This run uses the IHP SG13G2 PDK with a modified .lib file. The gates' delay, capacitance and power values were changed, so the results differ from those of the original IHP SG13G2. The other PDK files (.lef, .gds, wire RC) are unchanged.

==> src/rtl/fetch_ctrl.sv <==
// Instruction fetch controller: owns the PC, drives the instruction memory hold/clear
// controls and tracks the valid fetch that sits at the memory output.
module fetch_ctrl #(
   parameter logic [31:0] RESET_PC   = 32'h0000_0000,
   parameter int unsigned IMEM_WORDS = 4096
) (
   input  logic        clk,
   input  logic        rst,
   input  logic        stall,
   input  logic        redirect,
   input  logic [31:0] redirect_pc,
   input  logic        halt,
   output logic [31:0] imem_addr,
   output logic        imem_hold,
   output logic        imem_clr,
   output logic [31:0] if_pc,
   output logic        if_valid,
   output logic        fault,
   output logic [31:0] fetch_cnt
);

   typedef enum logic [1:0] {StBoot, StRun, StHalt, StFault} state_e;

   // 33 bits so a 4 GiB memory bound still compares correctly.
   localparam logic [32:0] ImemBytes = 33'(IMEM_WORDS) << 2;

   state_e      state_q, state_d;
   logic [31:0] pc_q, pc_d;
   logic [31:0] if_pc_q, if_pc_d;
   logic        if_valid_q, if_valid_d;
   logic        fault_q, fault_d;
   logic [31:0] cnt_q, cnt_d;
   logic        redirect_ok;
   logic        last_word;

   assign redirect_ok = (redirect_pc[1:0] == 2'b00) && ({1'b0, redirect_pc} < ImemBytes);
   assign last_word   = ({1'b0, pc_q} + 33'd4) >= ImemBytes;

   always_comb begin
      state_d    = state_q;
      pc_d       = pc_q;
      if_pc_d    = if_pc_q;
      if_valid_d = if_valid_q;
      fault_d    = fault_q;
      cnt_d      = cnt_q;
      imem_hold  = 1'b0;
      imem_clr   = 1'b0;
      unique case (state_q)
         StBoot: begin
            imem_clr   = 1'b1;
            if_valid_d = 1'b0;
            state_d    = StRun;
         end
         StRun: begin
            if (redirect) begin
               imem_clr   = 1'b1;
               if_valid_d = 1'b0;
               if (redirect_ok) begin
                  pc_d = redirect_pc;
               end else begin
                  state_d = StFault;
                  fault_d = 1'b1;
               end
            end else if (halt) begin
               imem_clr   = 1'b1;
               if_valid_d = 1'b0;
               state_d    = StHalt;
            end else if (stall) begin
               imem_hold = 1'b1;
            end else begin
               if_pc_d    = pc_q;
               if_valid_d = 1'b1;
               if (cnt_q != 32'hFFFF_FFFF) cnt_d = cnt_q + 32'd1;
               // The last word is still fetched; the PC then parks instead of wrapping.
               if (last_word) begin
                  state_d = StFault;
                  fault_d = 1'b1;
               end else begin
                  pc_d = pc_q + 32'd4;
               end
            end
         end
         StHalt: begin
            imem_clr   = 1'b1;
            if_valid_d = 1'b0;
            if (redirect) begin
               if (redirect_ok) begin
                  pc_d = redirect_pc;
               end else begin
                  state_d = StFault;
                  fault_d = 1'b1;
               end
            end else if (!halt) begin
               state_d = StRun;
            end
         end
         default: begin
            imem_clr   = 1'b1;
            if_valid_d = 1'b0;
            fault_d    = 1'b1;
         end
      endcase
   end

   always_ff @(posedge clk or posedge rst) begin
      if (rst) begin
         state_q    <= StBoot;
         pc_q       <= RESET_PC;
         if_pc_q    <= 32'h0;
         if_valid_q <= 1'b0;
         fault_q    <= 1'b0;
         cnt_q      <= 32'h0;
      end else begin
         state_q    <= state_d;
         pc_q       <= pc_d;
         if_pc_q    <= if_pc_d;
         if_valid_q <= if_valid_d;
         fault_q    <= fault_d;
         cnt_q      <= cnt_d;
      end
   end

   assign imem_addr = pc_q;
   assign if_pc     = if_pc_q;
   assign if_valid  = if_valid_q;
   assign fault     = fault_q;
   assign fetch_cnt = cnt_q;

endmodule

==> config.mk <==
export PLATFORM = ihp-sg13g2
export DESIGN_NAME = fetch_ctrl
export DESIGN_NICKNAME = d
export VERILOG_FILES = /design/src/rtl/fetch_ctrl.sv
export SDC_FILE = /design/constraint.sdc
export NUM_CORES = 1
export LEC_CHECK = 0
export ABC_AREA = 1
export BUFFER_PORTS_ARGS = -buffer_cell sg13g2_buf_2
export CAP_MARGIN = 5
export CORE_AREA = 25 25 190 193
export DETAILED_ROUTE_END_ITERATION = 6
export DIE_AREA = 0 0 215 218
export GPL_ROUTABILITY_DRIVEN = 0
export HOLD_SLACK_MARGIN = 0.05
export LIB_FILES = /design/modified/sg13g2_stdcell_typ_1p20V_25C.lib
export REMOVE_ABC_BUFFERS = 1
export SYNTH_ARGS = -nofsm -noshare
export SYNTH_HDL_FRONTEND = slang
export SYNTH_SLANG_ARGS = --single-unit
export TNS_END_PERCENT = 100
==> constraint.sdc <==
create_clock -name clk -period 5.9 [get_ports clk]
set_clock_uncertainty 0.15 [all_clocks]
set_input_delay 1.18 -clock clk [delete_from_list [all_inputs] [get_ports clk]]
set_output_delay 1.18 -clock clk [all_outputs]
set_load 0.05 [all_outputs]
==> ihp-sg13g2_excerpts/config.mk <==
# Excerpt of ihp-sg13g2/config.mk
# A value set with ?= is a default, which the design's own settings replace.
export DONT_USE_CELLS += \
sg13g2_lgcp_1 \
sg13g2_sighold \
sg13g2_slgcp_1 \
sg13g2_dfrbp_2
export MIN_ROUTING_LAYER    ?= Metal2
export MAX_ROUTING_LAYER    ?= Metal5
==> ihp-sg13g2_excerpts/tech.lef <==
# Excerpt of ihp-sg13g2/lef/sg13g2_tech.lef
LAYER Metal1
  TYPE ROUTING ;
  DIRECTION HORIZONTAL ;
  PITCH 0.42 ;
  WIDTH 0.16 ;
END Metal1
LAYER Metal2
  TYPE ROUTING ;
  DIRECTION VERTICAL ;
  PITCH 0.48 ;
  WIDTH 0.20 ;
END Metal2
LAYER Metal3
  TYPE ROUTING ;
  DIRECTION HORIZONTAL ;
  PITCH 0.42 ;
  WIDTH 0.20 ;
END Metal3
LAYER Metal4
  TYPE ROUTING ;
  DIRECTION VERTICAL ;
  PITCH 0.48 ;
  WIDTH 0.20 ;
END Metal4
LAYER Metal5
  TYPE ROUTING ;
  DIRECTION HORIZONTAL ;
  PITCH 0.42 ;
  WIDTH 0.20 ;
END Metal5
# Excerpt of ihp-sg13g2/lef/sg13g2_stdcell.lef
SITE CoreSite
  CLASS CORE ;
  SIZE 0.48 BY 3.78 ;
END CoreSite
==> ihp-sg13g2_excerpts/setRC.tcl <==
# Excerpt of ihp-sg13g2/setRC.tcl
# Resistance in kohm and capacitance in pF, per um of wire. Final timing uses extracted values instead.
set_layer_rc -layer Metal2 -resistance 2.53519E-03 -capacitance 1.69121E-04
set_layer_rc -layer Metal3 -resistance 1.54329E-03 -capacitance 1.82832E-04
set_layer_rc -layer Metal4 -resistance 6.31424E-04 -capacitance 1.66454E-04
set_layer_rc -layer Metal5 -resistance 6.84051E-04 -capacitance 8.57431E-05
set_wire_rc -signal -resistance 2.07259E-03 -capacitance 1.73072E-04
set_wire_rc -clock -resistance 2.48603E-03 -capacitance 1.44812E-04
==> ihp-sg13g2_excerpts/modified/cells.lib <==
/* Modified .lib (not the original IHP SG13G2 values) */
/* An excerpt, not the whole library; the values are the modified ones that the flow read. Cells:
   for some kinds of gate, the type with the most instances after synthesis (run 1). Some cells of
   the worst setup path after layout (run 1) are included. Delay tables are given for some arcs of
   that path, cut to the rows and columns near its slews and loads. Further tables are examples,
   with their first few index points only. Other cells, attributes and tables are omitted. */
/* /design/modified/sg13g2_stdcell_typ_1p20V_25C.lib (modified) */
library (sg13g2_stdcell_typ_1p20V_25C) {
  delay_model : table_lookup;
  capacitive_load_unit (1,pf);
  leakage_power_unit : "1pW";
  time_unit : "1ns";
  voltage_unit : "1V";
  nom_voltage : 1.2;
  power_lut_template (POWER_7x7ds1) {
    variable_1 : input_transition_time;
    variable_2 : total_output_net_capacitance;
  }
  lu_table_template (TIMING_DELAY_7x7ds1) {
    variable_1 : input_net_transition;
    variable_2 : total_output_net_capacitance;
  }
  power_lut_template (passive_POWER_7x1ds1) {
    variable_1 : input_transition_time;
  }
  cell (sg13g2_a21oi_1) {
    area : 9.072;
    cell_leakage_power : 106.464;
    pin (Y) {
      direction : "output";
      function : "!((A1*A2)+B1)";
      max_capacitance : 0.3;
      timing () {
        related_pin : "A1";
        timing_sense : negative_unate;
        timing_type : combinational;
        cell_rise (TIMING_DELAY_7x7ds1) {
          index_1 ("0.0186, 0.0966");
          index_2 ("0.001, 0.0234");
          values ( \
            "0.055354, 0.21087", \
            "0.0857244, 0.249171" \
          );
        }
      }
    }
    pin (A1) {
      direction : "input";
      capacitance : 0.00358656;
      rise_capacitance : 0.00355324;
      fall_capacitance : 0.00361988;
    }
    pin (A2) {
      direction : "input";
      capacitance : 0.00362889;
      rise_capacitance : 0.00368403;
      fall_capacitance : 0.00357376;
    }
    pin (B1) {
      direction : "input";
      capacitance : 0.00342517;
      rise_capacitance : 0.00350907;
      fall_capacitance : 0.00334127;
    }
  }
  cell (sg13g2_and2_1) {
    area : 9.072;
    cell_leakage_power : 198.158;
    pin (X) {
      direction : "output";
      function : "(A*B)";
      max_capacitance : 0.3;
      timing () {
        related_pin : "A";
        timing_sense : positive_unate;
        timing_type : combinational;
        cell_rise (TIMING_DELAY_7x7ds1) {
          index_1 ("0.0186, 0.0966");
          index_2 ("0.001, 0.0234");
          values ( \
            "0.0563529, 0.11482", \
            "0.0837141, 0.143008" \
          );
        }
      }
    }
    pin (A) {
      direction : "input";
      capacitance : 0.00233916;
      rise_capacitance : 0.00234082;
      fall_capacitance : 0.00233748;
    }
    pin (B) {
      direction : "input";
      capacitance : 0.00233323;
      rise_capacitance : 0.00238234;
      fall_capacitance : 0.00228412;
    }
  }
  cell (sg13g2_buf_1) {
    area : 7.2576;
    cell_leakage_power : 108.111;
    pin (X) {
      direction : "output";
      function : "A";
      max_capacitance : 0.3;
    }
    pin (A) {
      direction : "input";
      capacitance : 0.00215022;
      rise_capacitance : 0.00217809;
      fall_capacitance : 0.00212235;
    }
  }
  cell (sg13g2_buf_2) {
    area : 9.072;
    pin (X) {
      direction : "output";
      function : "A";
      max_capacitance : 0.6;
      timing () {
        related_pin : "A";
        timing_sense : positive_unate;
        timing_type : combinational;
        cell_fall (TIMING_DELAY_7x7ds1) {
          index_1 ("0.0186, 0.0966, 0.174");
          index_2 ("0.001, 0.0468");
          values ( \
            "0.0427334, 0.0857976", \
            "0.0681301, 0.112104", \
            "0.0848274, 0.130135" \
          );
        }
      }
    }
    pin (A) {
      direction : "input";
      capacitance : 0.0024883;
      rise_capacitance : 0.00252985;
      fall_capacitance : 0.00244674;
    }
  }
  cell (sg13g2_dfrbpq_1) {
    area : 48.9888;
    cell_leakage_power : 347.151;
    pin (Q) {
      direction : "output";
      function : "IQ";
      max_capacitance : 0.3;
      timing () {
        related_pin : "CLK";
        timing_sense : non_unate;
        timing_type : rising_edge;
        cell_rise (TIMING_DELAY_7x7ds1) {
          index_1 ("0.0186, 0.0966");
          index_2 ("0.001, 0.0234, 0.039");
          values ( \
            "0.114108, 0.161736, 0.193357", \
            "0.141535, 0.189582, 0.221288" \
          );
        }
      }
    }
    pin (CLK) {
      direction : "input";
      capacitance : 0.00384986;
      rise_capacitance : 0.0041274;
      fall_capacitance : 0.00352605;
      internal_power () {
        rise_power (passive_POWER_7x1ds1) {
          index_1 ("0.0186, 0.0966, 0.174");
          values ( \
            "0.00905838, 0.00874161, 0.00876326" \
          );
        }
      }
    }
    pin (D) {
      direction : "input";
      capacitance : 0.00197327;
      rise_capacitance : 0.00195925;
      fall_capacitance : 0.00198731;
    }
    pin (RESET_B) {
      direction : "input";
      capacitance : 0.00707046;
      rise_capacitance : 0.00708426;
      fall_capacitance : 0.00705895;
    }
    ff (IQ,IQN) {
      clear : "RESET_B'";
      clocked_on : "CLK";
      next_state : "D";
    }
  }
  cell (sg13g2_inv_1) {
    area : 5.4432;
    cell_leakage_power : 88.2045;
    pin (Y) {
      direction : "output";
      function : "!(A)";
      max_capacitance : 0.3;
      timing () {
        related_pin : "A";
        timing_sense : negative_unate;
        timing_type : combinational;
        cell_fall (TIMING_DELAY_7x7ds1) {
          index_1 ("0.0186, 0.0966");
          index_2 ("0.001, 0.0234, 0.039, 0.0648");
          values ( \
            "0.0266443, 0.0966786, 0.142855, 0.219125", \
            "0.0531768, 0.157919, 0.208346, 0.286304" \
          );
        }
      }
    }
    pin (A) {
      direction : "input";
      capacitance : 0.00387106;
      rise_capacitance : 0.00394092;
      fall_capacitance : 0.00380121;
    }
  }
  cell (sg13g2_mux2_1) {
    area : 18.144;
    cell_leakage_power : 302.997;
    pin (X) {
      direction : "output";
      function : "(!S*A0)+(S*A1)";
      max_capacitance : 0.3;
      timing () {
        related_pin : "A0";
        timing_sense : positive_unate;
        timing_type : combinational;
        cell_rise (TIMING_DELAY_7x7ds1) {
          index_1 ("0.0186, 0.0966");
          index_2 ("0.001, 0.0234, 0.039");
          values ( \
            "0.0660981, 0.125182, 0.16232", \
            "0.0958103, 0.155173, 0.192392" \
          );
        }
      }
    }
    pin (A0) {
      direction : "input";
      capacitance : 0.00347569;
      rise_capacitance : 0.00352876;
      fall_capacitance : 0.0034226;
    }
    pin (A1) {
      direction : "input";
      capacitance : 0.00360576;
      rise_capacitance : 0.00365862;
      fall_capacitance : 0.0035529;
    }
    pin (S) {
      direction : "input";
      capacitance : 0.00631289;
      rise_capacitance : 0.00637074;
      fall_capacitance : 0.00625504;
    }
  }
  cell (sg13g2_nand2_1) {
    area : 7.2576;
    cell_leakage_power : 66.6214;
    pin (Y) {
      direction : "output";
      function : "!(A*B)";
      max_capacitance : 0.3;
      timing () {
        related_pin : "A";
        timing_sense : negative_unate;
        timing_type : combinational;
        cell_rise (TIMING_DELAY_7x7ds1) {
          index_1 ("0.0186, 0.0966, 0.174");
          index_2 ("0.001, 0.0234");
          values ( \
            "0.0308965, 0.11813", \
            "0.0594396, 0.176138", \
            "0.0736838, 0.222099" \
          );
        }
      }
    }
    pin (A) {
      direction : "input";
      capacitance : 0.00285707;
      rise_capacitance : 0.00289836;
      fall_capacitance : 0.00281578;
    }
    pin (B) {
      direction : "input";
      capacitance : 0.00294834;
      rise_capacitance : 0.00306507;
      fall_capacitance : 0.0028316;
    }
  }
  cell (sg13g2_nor2_1) {
    area : 7.2576;
    cell_leakage_power : 109.459;
    pin (Y) {
      direction : "output";
      function : "!(A+B)";
      max_capacitance : 0.3;
      timing () {
        related_pin : "A";
        timing_sense : negative_unate;
        timing_type : combinational;
        cell_rise (TIMING_DELAY_7x7ds1) {
          index_1 ("0.0186, 0.0966, 0.174");
          index_2 ("0.001, 0.0234, 0.039");
          values ( \
            "0.0327194, 0.134875, 0.204903", \
            "0.0511763, 0.159151, 0.229414", \
            "0.061205, 0.180333, 0.251492" \
          );
        }
      }
      timing () {
        related_pin : "B";
        timing_sense : negative_unate;
        timing_type : combinational;
        cell_rise (TIMING_DELAY_7x7ds1) {
          index_1 ("0.0966, 0.174");
          index_2 ("0.001, 0.0234, 0.039");
          values ( \
            "0.0454883, 0.158487, 0.228837", \
            "0.0551259, 0.18443, 0.255785" \
          );
        }
      }
      internal_power () {
        related_pin : "B";
        rise_power (POWER_7x7ds1) {
          index_1 ("0.0186, 0.0966");
          index_2 ("0.001, 0.0234, 0.039");
          values ( \
            "0.00225438, 0.00267604, 0.00267857", \
            "0.00217019, 0.00242041, 0.00245625" \
          );
        }
      }
    }
    pin (A) {
      direction : "input";
      capacitance : 0.00383126;
      rise_capacitance : 0.00379535;
      fall_capacitance : 0.00386717;
    }
    pin (B) {
      direction : "input";
      capacitance : 0.00367802;
      rise_capacitance : 0.00377089;
      fall_capacitance : 0.00358513;
    }
  }
  cell (sg13g2_o21ai_1) {
    area : 9.072;
    cell_leakage_power : 127.906;
    pin (Y) {
      direction : "output";
      function : "!((A1+A2)*B1)";
      max_capacitance : 0.3;
      timing () {
        related_pin : "A1";
        timing_sense : negative_unate;
        timing_type : combinational;
        cell_rise (TIMING_DELAY_7x7ds1) {
          index_1 ("0.0186, 0.0966");
          index_2 ("0.001, 0.0234");
          values ( \
            "0.0481259, 0.161011", \
            "0.0686508, 0.184343" \
          );
        }
      }
      internal_power () {
        related_pin : "B1";
        rise_power (POWER_7x7ds1) {
          index_1 ("0.0186, 0.0966, 0.174");
          index_2 ("0.001, 0.0234");
          values ( \
            "0.00144996, 0.00188966", \
            "0.00131865, 0.00168758", \
            "0.0014456, 0.00156373" \
          );
        }
      }
    }
    pin (A1) {
      direction : "input";
      capacitance : 0.00313554;
      rise_capacitance : 0.00322169;
      fall_capacitance : 0.0030494;
    }
    pin (A2) {
      direction : "input";
      capacitance : 0.00310676;
      rise_capacitance : 0.00328061;
      fall_capacitance : 0.0029329;
    }
    pin (B1) {
      direction : "input";
      capacitance : 0.00298496;
      rise_capacitance : 0.00306865;
      fall_capacitance : 0.00290127;
    }
  }
  cell (sg13g2_xnor2_1) {
    area : 14.5152;
    cell_leakage_power : 155.814;
    pin (Y) {
      direction : "output";
      function : "!(A^B)";
      max_capacitance : 0.3;
      timing () {
        related_pin : "A";
        timing_sense : non_unate;
        timing_type : combinational;
        cell_rise (TIMING_DELAY_7x7ds1) {
          index_1 ("0.0186, 0.0966, 0.174");
          index_2 ("0.001, 0.0234");
          values ( \
            "0.0380773, 0.13049", \
            "0.0573565, 0.153008", \
            "0.069333, 0.172457" \
          );
        }
      }
    }
    pin (A) {
      direction : "input";
      capacitance : 0.00685858;
      rise_capacitance : 0.00689908;
      fall_capacitance : 0.00681809;
    }
    pin (B) {
      direction : "input";
      capacitance : 0.00620774;
      rise_capacitance : 0.00623372;
      fall_capacitance : 0.00618175;
    }
  }
}
(results with the modified .lib)
After elaboration in Yosys (flattened, before gate mapping)
Cells that the tools add are included.
{"block": "word_totals", "out_inout_bits": 100, "inputBits": 37, "ff_bits": 100}
{"block": "op_classes", "bitwise": 4, "n_mux": 33, "add_sub_neg": 3, "n_reduce_logical": 10, "eq_ne": 11, "magnitude_cmp": 2}
{"operator": "32-bit 2-to-1 mux", "n": 6}
{"operator": "32-bit case mux with 2 select lines", "n": 1}
{"operator": "32-bit by 3-bit adder with 33-bit output, second input constant", "n": 1}
{"operator": "33-bit by 15-bit greater-or-equal comparator with 1-bit output, second input constant", "n": 1}
{"operator": "32-bit by 1-bit adder with 32-bit output, second input constant", "n": 1}
{"operator": "32-bit by 3-bit adder with 32-bit output, second input constant", "n": 1}
{"operator": "32-bit by 15-bit < comparator with 1-bit output, second input constant", "n": 1}
{"operator": "32-bit != test, second input constant", "n": 1}
{"operator": "1-bit 2-to-1 mux", "n": 17}
{"operator": "3-bit != test, second input constant", "n": 5}
{"operator": "5-bit AND reduction", "n": 3}
{"operator": "2-bit 2-to-1 mux", "n": 7}
{"operator": "4-bit != test, second input constant", "n": 2}
{"operator": "4-bit AND reduction", "n": 2}
{"operator": "2-bit case mux with 3 select lines", "n": 1}
{"operator": "2-bit zero test", "n": 2}
{"operator": "1-bit inverter", "n": 4}
{"operator": "1-bit case mux with 3 select lines", "n": 1}
{"operator": "3-bit nonzero test", "n": 1}
{"operator": "2-bit by 1-bit == test with 1-bit output, second input constant", "n": 1}
{"operator": "2-bit == test, second input constant", "n": 1}
{"operator": "2-bit != test, second input constant", "n": 1}
{"operator": "2-bit nonzero test", "n": 1}
{"operator": "1-bit logical AND", "n": 1}

Logic depth before layout (Yosys ltp)
Gate-level depths: netlist (run 1).
{"block": "depth", "depth_word": 7, "depth_mapped": 22}

Worst setup path after synthesis (run 1)
No wires, ideal clock.
{"block": "synth_timing", "path_type": "input port to output port", "start": "input redirect", "end": "output imem_hold", "path_stages": 6, "required_ns": 4.570, "arrival_ns": 2.021, "path_buffers": 1, "slack_ns": 2.549, "path_cell_list": "buf_1 -> nor2_1 -> inv_1 -> nor2_1 -> inv_1 -> nor2_1"}
{"block": "synth_between", "elab_chain_cells": 2}
{"item": "start, declared", "line": "10", "rtl": "input logic redirect,"}
{"item": "1-bit 2-to-1 mux", "line": "55", "rtl": "if (redirect) begin"}
{"item": "1-bit 2-to-1 mux", "line": "48", "rtl": "unique case (state_q)"}
{"item": "end, declared", "line": "14", "rtl": "output logic imem_hold,"}
No other way between the ends.

Worst setup path in the final report (run 1)
Ends and elaborated chain as after synthesis.

The excerpt's cells in the synthesized netlist (run 1)
{"cell_type": "nor2_1", "n": 127, "area_um2": 921.7}
{"cell_type": "dfrbpq_1", "n": 100, "area_um2": 4898.9}
{"cell_type": "inv_1", "n": 59, "area_um2": 321.1}
{"cell_type": "o21ai_1", "n": 43, "area_um2": 390.1}
{"cell_type": "nand2_1", "n": 35, "area_um2": 254.0}
{"cell_type": "a21oi_1", "n": 33, "area_um2": 299.4}
{"cell_type": "xnor2_1", "n": 25, "area_um2": 362.9}
{"cell_type": "buf_1", "n": 16, "area_um2": 116.1}
{"cell_type": "mux2_1", "n": 4, "area_um2": 72.6}
{"cell_type": "buf_2", "n": 4, "area_um2": 36.3}
{"cell_type": "and2_1", "n": 1, "area_um2": 9.1}
{"cell_type": "types not in the excerpt (17)", "n": 101, "area_um2": 1164.8}
{"cell_type": "total", "n": 548, "area_um2": 8847.0}

Cell delays on the worst setup path of the routed design (run 1)
Loads are pin plus wire capacitance. Wire resistance can move a delay away from a plain table lookup.
{"block": "layout_launch", "path_type": "input port to output port", "port_arrival_ns": 1.1800}
{"cell_type": "buf_2", "pins": "A->X", "edges": "fall->fall", "wire_delay_in_ns": 0.0001, "in_slew_ns": 0.0002, "fanout": 8, "load_pF": 0.0372, "arc_delay_ns": 0.0704, "t_out_ns": 1.2505}
{"cell_type": "nor2_1", "pins": "A->Y", "edges": "fall->rise", "wire_delay_in_ns": 0.0002, "in_slew_ns": 0.0480, "fanout": 1, "load_pF": 0.0048, "arc_delay_ns": 0.0575, "t_out_ns": 1.3081}
{"cell_type": "inv_1", "pins": "A->Y", "edges": "rise->fall", "wire_delay_in_ns": 0.0000, "in_slew_ns": 0.0458, "fanout": 2, "load_pF": 0.0087, "arc_delay_ns": 0.0641, "t_out_ns": 1.3722}
{"cell_type": "nor2_1", "pins": "A->Y", "edges": "fall->rise", "wire_delay_in_ns": 0.0001, "in_slew_ns": 0.0494, "fanout": 1, "load_pF": 0.0045, "arc_delay_ns": 0.0565, "t_out_ns": 1.4287}
{"cell_type": "inv_1", "pins": "A->Y", "edges": "rise->fall", "wire_delay_in_ns": 0.0000, "in_slew_ns": 0.0550, "fanout": 5, "load_pF": 0.0316, "arc_delay_ns": 0.1500, "t_out_ns": 1.5787}
{"cell_type": "nor2_1", "pins": "B->Y", "edges": "fall->rise", "wire_delay_in_ns": 0.0011, "in_slew_ns": 0.1401, "fanout": 2, "load_pF": 0.0082, "arc_delay_ns": 0.0899, "t_out_ns": 1.6697}
{"cell_type": "buf_2", "pins": "A->X", "edges": "rise->rise", "wire_delay_in_ns": 0.0001, "in_slew_ns": 0.0782, "fanout": 1, "load_pF": 0.0550, "arc_delay_ns": 0.1164, "t_out_ns": 1.7862}
{"block": "layout_capture", "arrival_ns": 1.7871, "required_ns": 4.5700, "slack_ns": 2.7829}

(results with the modified .lib)
==> results of run 1 <==
==> worst max-delay path by stage <==
stage,endpoint,startpoint,slack (ns)
3_5_place_dp,imem_hold,redirect,2.77
4_1_cts,imem_hold,redirect,2.77
3_3_place_gp,imem_hold,redirect,2.78
5_1_grt,imem_addr[22]$_DFFE_PP0P_,imem_addr[2]$_DFFE_PP0P_,2.59
6_report,imem_hold,redirect,2.78
2_1_floorplan,fetch_cnt[25]$_DFFE_PP0P_,redirect,1.26
==> through the flow <==
stage | power [mW] | instances | setup slack, ns | cell area [um2] | hold slack, ns
detailed placement | 1.78 | 707 | 2.77 | 10200 | 0.0540
floorplan | 1.56 | 525 | 1.26 | 8640 | 0.0892
CTS | 2.36 | 736 | 2.77 | 11000 | 0.0584
global route | 2.44 | 736 | 2.59 | 11000 | 0.0655
finish | 2.33 | 736 | 2.78 | 11000 | 0.0543
global placement | 1.78 | 707 | 2.78 | 10200 | 0.0516
==> registers in the layout, summed over array words and instances, names as in the netlist <==
register   count
imem_addr     32
if_pc         32
if_valid       1
fetch_cnt     32
fault          1
state_q        2
==> cell families (layout without fill, tap and decap cells) <==
| kind of cell | after synthesis | count (layout) | synth area share, % |
|---|---|---|---|
| XOR/XNOR | 34 | 34 | 5.58 |
| multiplexers | 4 | 4 | 0.820 |
| AO/OA/AOI/OAI | 81 | 81 | 8.49 |
| flip-flops | 100 | 100 | 55.4 |
| buffers and inverters | 82 | 270 | 5.95 |
| AND/OR/NAND/NOR | 247 | 247 | 23.8 |
==> cell type report <==
| cell class | count | area share (%) |
|---|---|---|
| Clock buffer | 17 | 6.80 |
| Clock inverter | 12 | 0.592 |
| Inverter | 59 | 2.91 |
| Multi-Input combinational cell | 366 | 31.0 |
| Sequential cell | 100 | 44.4 |
| Timing Repair Buffer | 182 | 14.2 |
==> power groups by stage <==
stage / Sequential (mW) / Clock [mW] / Combinational [mW]
floorplan: 1.33 / 0 / 0.229
global placement: 1.05 / 0 / 0.727
detailed placement: 1.05 / 0 / 0.728
CTS: 1.05 / 0.577 / 0.730
global route: 1.07 / 0.602 / 0.776
finish: 1.05 / 0.564 / 0.718
==> cells in the final DEF, fill, tap and decap left out, types with 2 or more instances in the layout <==
cell / synthesis / routed
a21o_1: 4 / 4
a21oi_1: 33 / 33
buf_1: 16 / 46
buf_16: 0 / 16
buf_2: 4 / 136
dfrbpq_1: 100 / 100
inv_1: 59 / 71
mux2_1: 4 / 4
nand2_1: 35 / 35
nand2_2: 12 / 12
nand3_1: 9 / 9
nand3b_1: 2 / 2
nand4_1: 4 / 4
nor2_1: 127 / 127
nor2b_1: 10 / 10
nor2b_2: 6 / 6
nor3_1: 23 / 23
nor4_1: 9 / 9
nor4_2: 6 / 6
o21ai_1: 43 / 43
xnor2_1: 25 / 25
xor2_1: 9 / 9
==> metal layers <==
metal / GRT usage (%) / wire length [um] / up-vias
Metal2: 14.2 / 10800 / 1811
Metal4: 0 / 188 / 0
Metal1: - / - / 2207
Metal5: 0 / 0 / -
Metal3: 9.21 / 8820 / 33
==> impl_metrics.ini, run 1 <==
[run_status]
status = finished with violations
violations = max-fanout violations

[pwr]
power.internal_mw = 1.46
p_switching_mw = 0.864
p_seq_share_pct = 45.0
powerDensity_nw_per_um2 = 211
power.leakage_nw = 1360
switching_share_pct = 37.1
peakVddDrop_v = 0.00304
pwr-share-clk_pct = 24.2
pwr-share-comb_pct = 30.8

[grt]
overflow = 0
grt_max_degree = 17
track_usage_pct = 5.73
antenna_found_initial = 0
grt_pass1_wl_mm = 30.0
grt_pass1_vias = 4201

[cells_and_area]
final.fill_count = 1718
n_antenna_cell = 0
multi_input_area_um2 = 3420
nets = 763
drive_above_1_share_pct = 24.3
utilization_pct = 40.4
area_delta_synth_final_pct = 24.6
regArea_um2 = 4900

[critical_path]
critical_path_required_ns = 4.57
r2r-end = imem_addr[25]$_DFFE_PP0P_
end_kind = primary output
cp_cell_sequence = buf_2, nor2_1, inv_1, nor2_1, inv_1, nor2_1, buf_2
cp_top_family = buffers and inverters
slowest_stage = inv_1
cp.depth = 7
crit_arrival_ns = 1.79
timing_worst_setup_path_type = in2out
cpPeakStageDelay_ns = 0.15
start_kind = primary input
regToRegSetupSlack_ns = 2.95
path_max_fanout = 8
timing.rr.start = imem_addr[5]$_DFFE_PP0P_
worstRegToRegCells = 18
path_buf_inv = 4
cp_common_cell = nor2_1

[synth]
synth_top_area_share_pct = 55.4
yosys_most_used_dff = dfrbpq_1
synth_common_cells = 127 x nor2_1, 100 x dfrbpq_1, 59 x inv_1
yosysSeqAreaShare_pct = 55.4
ys_seq_elements = 100
yosysTopAreaCell = dfrbpq_1
synth.most_common_cell = nor2_1
synth.avg_cell_area_um2 = 16.1
synth_area_leaders = dfrbpq_1 55%, nor2_1 10%, o21ai_1 4.4%
ys_warn_count = 1
netlist-cell-type-count = 28
syn_area_um2 = 8850
synthCells = 548

[placed_design]
dp_hpwl_mm = 16.2
io_buffers = 136

[sta]
max_freq_ghz = 0.321
setup-tns-final_ns = 0
hold_viol = 0
rsz0062_at_grt = false
maxSlewViolCount = 0
slew_headroom_pct = 87.3
setup_viol = 0
drv_fanout = 1
worst_slew_pin_slew_ns = 0.318
period_share_pct = 52.8
period_minus_slack_ns = 3.12

[floorplanning]
coreArea_um2 = 27300
top_level_ports = 137
tap_cells = 0
rows = 44
die_y_um = 218
start_util_pct = 32.4
design.die.area_um2 = 46900
die_x_um = 215

[clock_network]
htree_num_levels = 4
cts_hold_buf = 0
clock_sinks = 100
clkTransAtPathRegs_ns = 0.02
cts_setup_buffers = 0
cts_tree = built
cts_resized = 0
clk_latency_ns = 0.20
numCtsBuffers = 17
cts_max_path_buffers = 2
root_buffer = buf_8

[drt]
route.antenna.remaining_nets = 0
wl_mm = 19.8
first_pass_iters = 4
vias = 4051
via_per_inst = 5.50
avgRoutedWirePerCell_um = 26.9
drc_errors = 0
drt_first_iter_violations = 206

[hold_path]
hold_start = fetch_cnt[1]$_DFFE_PP0P_
hold_depth = 1
hp-class = reg2reg
worstHoldEndpoint = fetch_cnt[1]$_DFFE_PP0P_

[flow_run]
maxCapViolCount = 0
Power figures use the tool's default switching activity.
==> run 2, diff against run 1 <==
Settings changed: ABC_AREA 1 to 0, CORE_AREA 25 25 190 193 to 25 25 189 192, DIE_AREA 0 0 215 218 to 0 0 214 217.
Clock period 5.9 ns to 3 ns, I/O delays scaled along.
(results with the modified .lib)
==> run 2 against run 1 <==
Net effect: the run still ends with max-fanout violations unresolved; design area fell by 2.4%; clock power increased by 99%; register-to-register slack got worse by 1.7 ns; critical endpoint is now imem_addr[7]$_DFFE_PP0P_.
==> impl_metrics.ini, run 2 <==
[run_status]
status = finished with violations
violations = max-fanout violations

[cells_and_area]
drive_above_1_share_pct = 27.3
final.fill_count = 1631
utilization_pct = 40.6
n_antenna_cell = 0
final_cell_mix = 136 x buf_2, 100 x dfrbpq_1, 42 x buf_1
fin_area_um2 = 10800
nets = 665
area_delta_synth_final_pct = 23.3
final_common_cell = buf_2

[grt]
grt_pass1_wl_mm = 30.5
overflow = 0
grt_pass1_vias = 4150
track_usage_pct = 5.82
grt_max_degree = 17
antenna_found_initial = 0

[sta]
worst_slew_pin_slew_ns = 0.512
hold-worst-slack_ns = 0.0548
slew_headroom_pct = 79.6
setup_viol = 0
rsz0062_at_grt = false
setup-tns-final_ns = 0
period_minus_slack_ns = 2.00
period_share_pct = 66.6
drv_fanout = 1
maxSlewViolCount = 0
max_freq_ghz = 0.500
hold_viol = 0
fin_ws_ns = 1.00

[synth]
ys_warn_count = 1
synth_area_leaders = dfrbpq_1 56%, mux2_1 5.2%, nand3_1 3.3%
synth_top_area_share_pct = 56.1
yosys_most_used_dff = dfrbpq_1
yosysSeqAreaShare_pct = 56.1
ys_seq_elements = 100
yosysTopAreaCell = dfrbpq_1
synth.avg_cell_area_um2 = 18.8
netlist-cell-type-count = 36
synthCells = 465
syn_area_um2 = 8730
synth_common_cells = 100 x dfrbpq_1, 32 x nand3_1, 29 x nand2_1
synth.most_common_cell = dfrbpq_1

[critical_path]
end_kind = register
timing_worst_setup_path_type = in2reg
crit_arrival_ns = 1.94
path_max_fanout = 7
start_kind = primary input
critical_path_required_ns = 2.94

[clock_network]
clkTransAtPathRegs_ns = 0.02
cts_max_path_buffers = 2
clock_sinks = 100
cts_tree = built
numCtsBuffers = 17
cts_setup_buffers = 0
cts_resized = 0
htree_num_levels = 4
cts_hold_buf = 0
root_buffer = buf_8
clk_latency_ns = 0.20

[floorplanning]
rows = 43
die_x_um = 214
tap_cells = 0
die_y_um = 217
top_level_ports = 137
coreArea_um2 = 26500
design.die.area_um2 = 46400
start_util_pct = 32.9

[drt]
first_pass_iters = 4
via_per_inst = 6.25
drt_first_iter_violations = 183
vias = 3987
drc_errors = 0
wl_metal4_um = 259
metal3_length_mm = 9.62
wl_mm = 20.2
avgRoutedWirePerCell_um = 31.7
wl_metal2_mm = 10.4
route.antenna.remaining_nets = 0

[placed_design]
io_buffers = 136
placed_area_um2 = 9940
pre_cts_ws_ns = 0.814
dp_hpwl_mm = 16.1

[flow_run]
maxCapViolCount = 0

[hold_path]
hp-class = reg2reg

[pwr]
power.leakage_nw = 1320
peakVddDrop_v = 0.00314
powerDensity_nw_per_um2 = 247
run 2: changes by cell type in the layout (fill, tap and decap cells not counted), moves of 15 or more:
cell | previous run | this run
nand4_1 | 4 | 19
nand3_1 | 9 | 32
o21ai_1 | 43 | 17
nor2_1 | 127 | 16
inv_1 | 71 | 35
mux2_1 | 4 | 25
run 2: layer usage:
metal   vias up  part of all wire [%]  track usage, %
Metal5        -                     0               0
Metal3       50                    48            9.90
Metal4        0                   1.3          0.0558
Metal1     2063                     -               -
Metal2     1874                    51            13.7
run 2: logic make-up (layout without fill, tap and decap cells):
kind of cell              Yosys count  after routing  synth area share (%)
DFF                               100            100                  56.1
muxes                              25             25                  5.20
and+or+nand+nor                   210            210                  24.1
AOI/OAI and AO/OA                  53             53                  6.11
buffers and inverters              57            230                  5.13
xor gates and xnor gates           20             20                  3.33
run 2: worst paths after layout:
check / start / to / slack [ns] / cells past startpoint
min in group asynchronous: rst / fetch_cnt[20]$_DFFE_PP0P_ / 0.59 / 2
min reg2reg: fetch_cnt[3]$_DFFE_PP0P_ / fetch_cnt[3]$_DFFE_PP0P_ / 0.05 / 1
min: fetch_cnt[3]$_DFFE_PP0P_ / fetch_cnt[3]$_DFFE_PP0P_ / 0.05 / 1
max reg2reg: imem_addr[2]$_DFFE_PP0P_ / imem_addr[7]$_DFFE_PP0P_ / 1.28 / 7
max in group asynchronous: rst / imem_addr[20]$_DFFE_PP0P_ / 1.60 / 5
max: redirect_pc[31] / imem_addr[7]$_DFFE_PP0P_ / 1.00 / 6
run 2: cell type report:
class / instances / area [um2] / area share, %
Multi-Input combinational cell: 308 / 3380 / 31.4
Clock buffer: 17 / 749 / 6.96
Sequential cell: 100 / 4900 / 45.5
Clock inverter: 12 / 65.3 / 0.607
Inverter: 23 / 125 / 1.16
Timing Repair Buffer: 178 / 1540 / 14.3
run 2: where the power goes:
part	internal (mW)	total [mW]	switching, mW
clock network	0.646	1.12	0.470
logic	0.0208	0.0751	0.0542
registers	1.46	1.46	0.00372
run 2: worst max-delay path, stage by stage:
cell and delay, ns:
buf_2 0.04, nor4_1 0.15, nand3_1 0.35, nor4_1 0.49
nand2_1 0.19, nand4_1 0.12
run 2: per-stage QoR:
step	instances	power [mW]
after floorplan	431	1.53
after global placement	609	1.55
after detailed placement	609	1.55
after CTS	638	2.68
after global routing	638	2.73
final	638	2.66
==> run 3, diff against run 2 <==
Clock period 3 ns to 1.95 ns, I/O delays scaled along.
(results with the modified .lib)
==> run 3 against run 2 <==
Net effect: the flow still finishes with violations (max-fanout violations); highest routed layer is now Metal5; clock power is 53% higher; worst hold slack better by 0.0032 ns; first-iteration DRC count is 14% higher.
==> impl_metrics.ini, run 3 (synthesized netlist as in run 2, its figures left out) <==
[clock_network]
root_buffer = buf_8
numCtsBuffers = 17
htree_num_levels = 4
cts_resized = 0
clk_latency_ns = 0.20
cts_setup_buffers = 0
cts_hold_buf = 0
cts_max_path_buffers = 2
clkTransAtPathRegs_ns = 0.02
clock_sinks = 100
cts_tree = built

[floorplanning]
rows = 43
coreArea_um2 = 26500
start_util_pct = 32.9
top_level_ports = 137
die_y_um = 217
die_x_um = 214
design.die.area_um2 = 46400
tap_cells = 0

[cells_and_area]
nets = 670
area_delta_synth_final_pct = 24.1
drive_above_1_share_pct = 28.8
n_antenna_cell = 0
final_common_cell = buf_2
utilization_pct = 40.8
final.fill_count = 1640
final_cell_mix = 145 x buf_2, 100 x dfrbpq_1, 36 x buf_1

[sta]
maxSlewViolCount = 0
slew_headroom_pct = 85.7
period_share_pct = 82.3
rsz0062_at_grt = false
worst_slew_pin_slew_ns = 0.358
drv_fanout = 1
fin_ws_ns = 0.344
max_freq_ghz = 0.623
period_minus_slack_ns = 1.61
setup_viol = 0
hold_viol = 0

[drt]
vias = 3996
avgRoutedWirePerCell_um = 32.8
via_per_inst = 6.21
route.antenna.remaining_nets = 0
drc_errors = 0
wl_mm = 21.1
drt_first_iter_violations = 209
first_pass_iters = 4

[hold_path]
hold_depth = 1
hold_start = fetch_cnt[14]$_DFFE_PP0P_
hp-class = reg2reg
worstHoldEndpoint = fetch_cnt[14]$_DFFE_PP0P_

[critical_path]
crit_arrival_ns = 1.54
critical_path_required_ns = 1.89
path_max_fanout = 7
end_kind = register
timing_worst_setup_path_type = reg2reg
timing.rr.start = imem_addr[4]$_DFFE_PP0P_
worstRegToRegCells = 6
r2r-end = imem_addr[7]$_DFFE_PP0P_
start_kind = register
regToRegSetupSlack_ns = 0.34

[grt]
antenna_found_initial = 0
grt_max_degree = 17
grt_pass1_wl_mm = 31.2
track_usage_pct = 6.02
grt_pass1_vias = 4120
overflow = 0

[placed_design]
io_buffers = 136
pre_cts_ws_ns = 0.173
dp_hpwl_mm = 17.0

[run_status]
violations = max-fanout violations
status = finished with violations

[pwr]
powerDensity_nw_per_um2 = 376
peakVddDrop_v = 0.00522
power.leakage_nw = 1320

[flow_run]
maxCapViolCount = 0
[run 3: cell count changes in the layout (fill, tap and decap cells not counted)]
cell,change
buf_1,-6
buf_2,+9
buf_4,+1
buf_8,+1
[run 3: where the power goes]
group | switching (mW) | internal, mW
clock | 0.711 | 0.993
sequential | 0.00521 | 2.25
combinational | 0.0861 | 0.0344
[run 3: area by class of cell]
cell class,count,area (um2),area share (%)
clock buffers,17,749,6.92
clock inverters,12,65.3,0.603
inverters,23,125,1.16
multi-input cells,308,3380,31.2
flip-flops and latches,100,4900,45.2
repair buffers,183,1610,14.9
[run 3: stage by stage]
stage                     cell area (um2)  hold WS, ns  power (mW)  TNS, ns  cells
after floorplan                      8410        0.101        2.35  -197.44    431
after global placement              10000       0.0497        2.38        0    614
after detailed placement            10000       0.0586        2.39        0    614
after global routing                10800       0.0746        4.20        0    643
after CTS                           10800       0.0635        4.12        0    643
final                               10800       0.0580        4.08        0    643
[run 3: how the worst max path moves through the flow]
stage	start	slack (ns)	end	depth (start not counted)
after floorplan	rst	-1.76	fault$_DFFE_PP0P_	1
after global placement	redirect	0.23	fetch_cnt[21]$_DFFE_PP0P_	8
after detailed placement	redirect	0.17	fetch_cnt[21]$_DFFE_PP0P_	8
after CTS	fetch_cnt[12]$_DFFE_PP0P_	0.35	fetch_cnt[21]$_DFFE_PP0P_	6
after global routing	fetch_cnt[12]$_DFFE_PP0P_	0.24	fetch_cnt[21]$_DFFE_PP0P_	6
final	imem_addr[4]$_DFFE_PP0P_	0.34	imem_addr[7]$_DFFE_PP0P_	6
[run 3: worst max-delay path, stage by stage, from the launching register on]
cell	delay [ns]
dfrbpq_1	0.18
nand3_1	0.33
or4_1	0.27
nand4_1	0.16
buf_1	0.15
or3_1	0.11
nand4_1	0.14
[run 3: layer usage]
metal | global-route usage (%) | up-vias | routed length, um
Metal2 | 14.8 | 1870 | 11400
Metal4 | 0 | 2 | 197
Metal1 | - | 2071 | -
Metal3 | 9.77 | 53 | 9430
Metal5 | 0 | - | 2
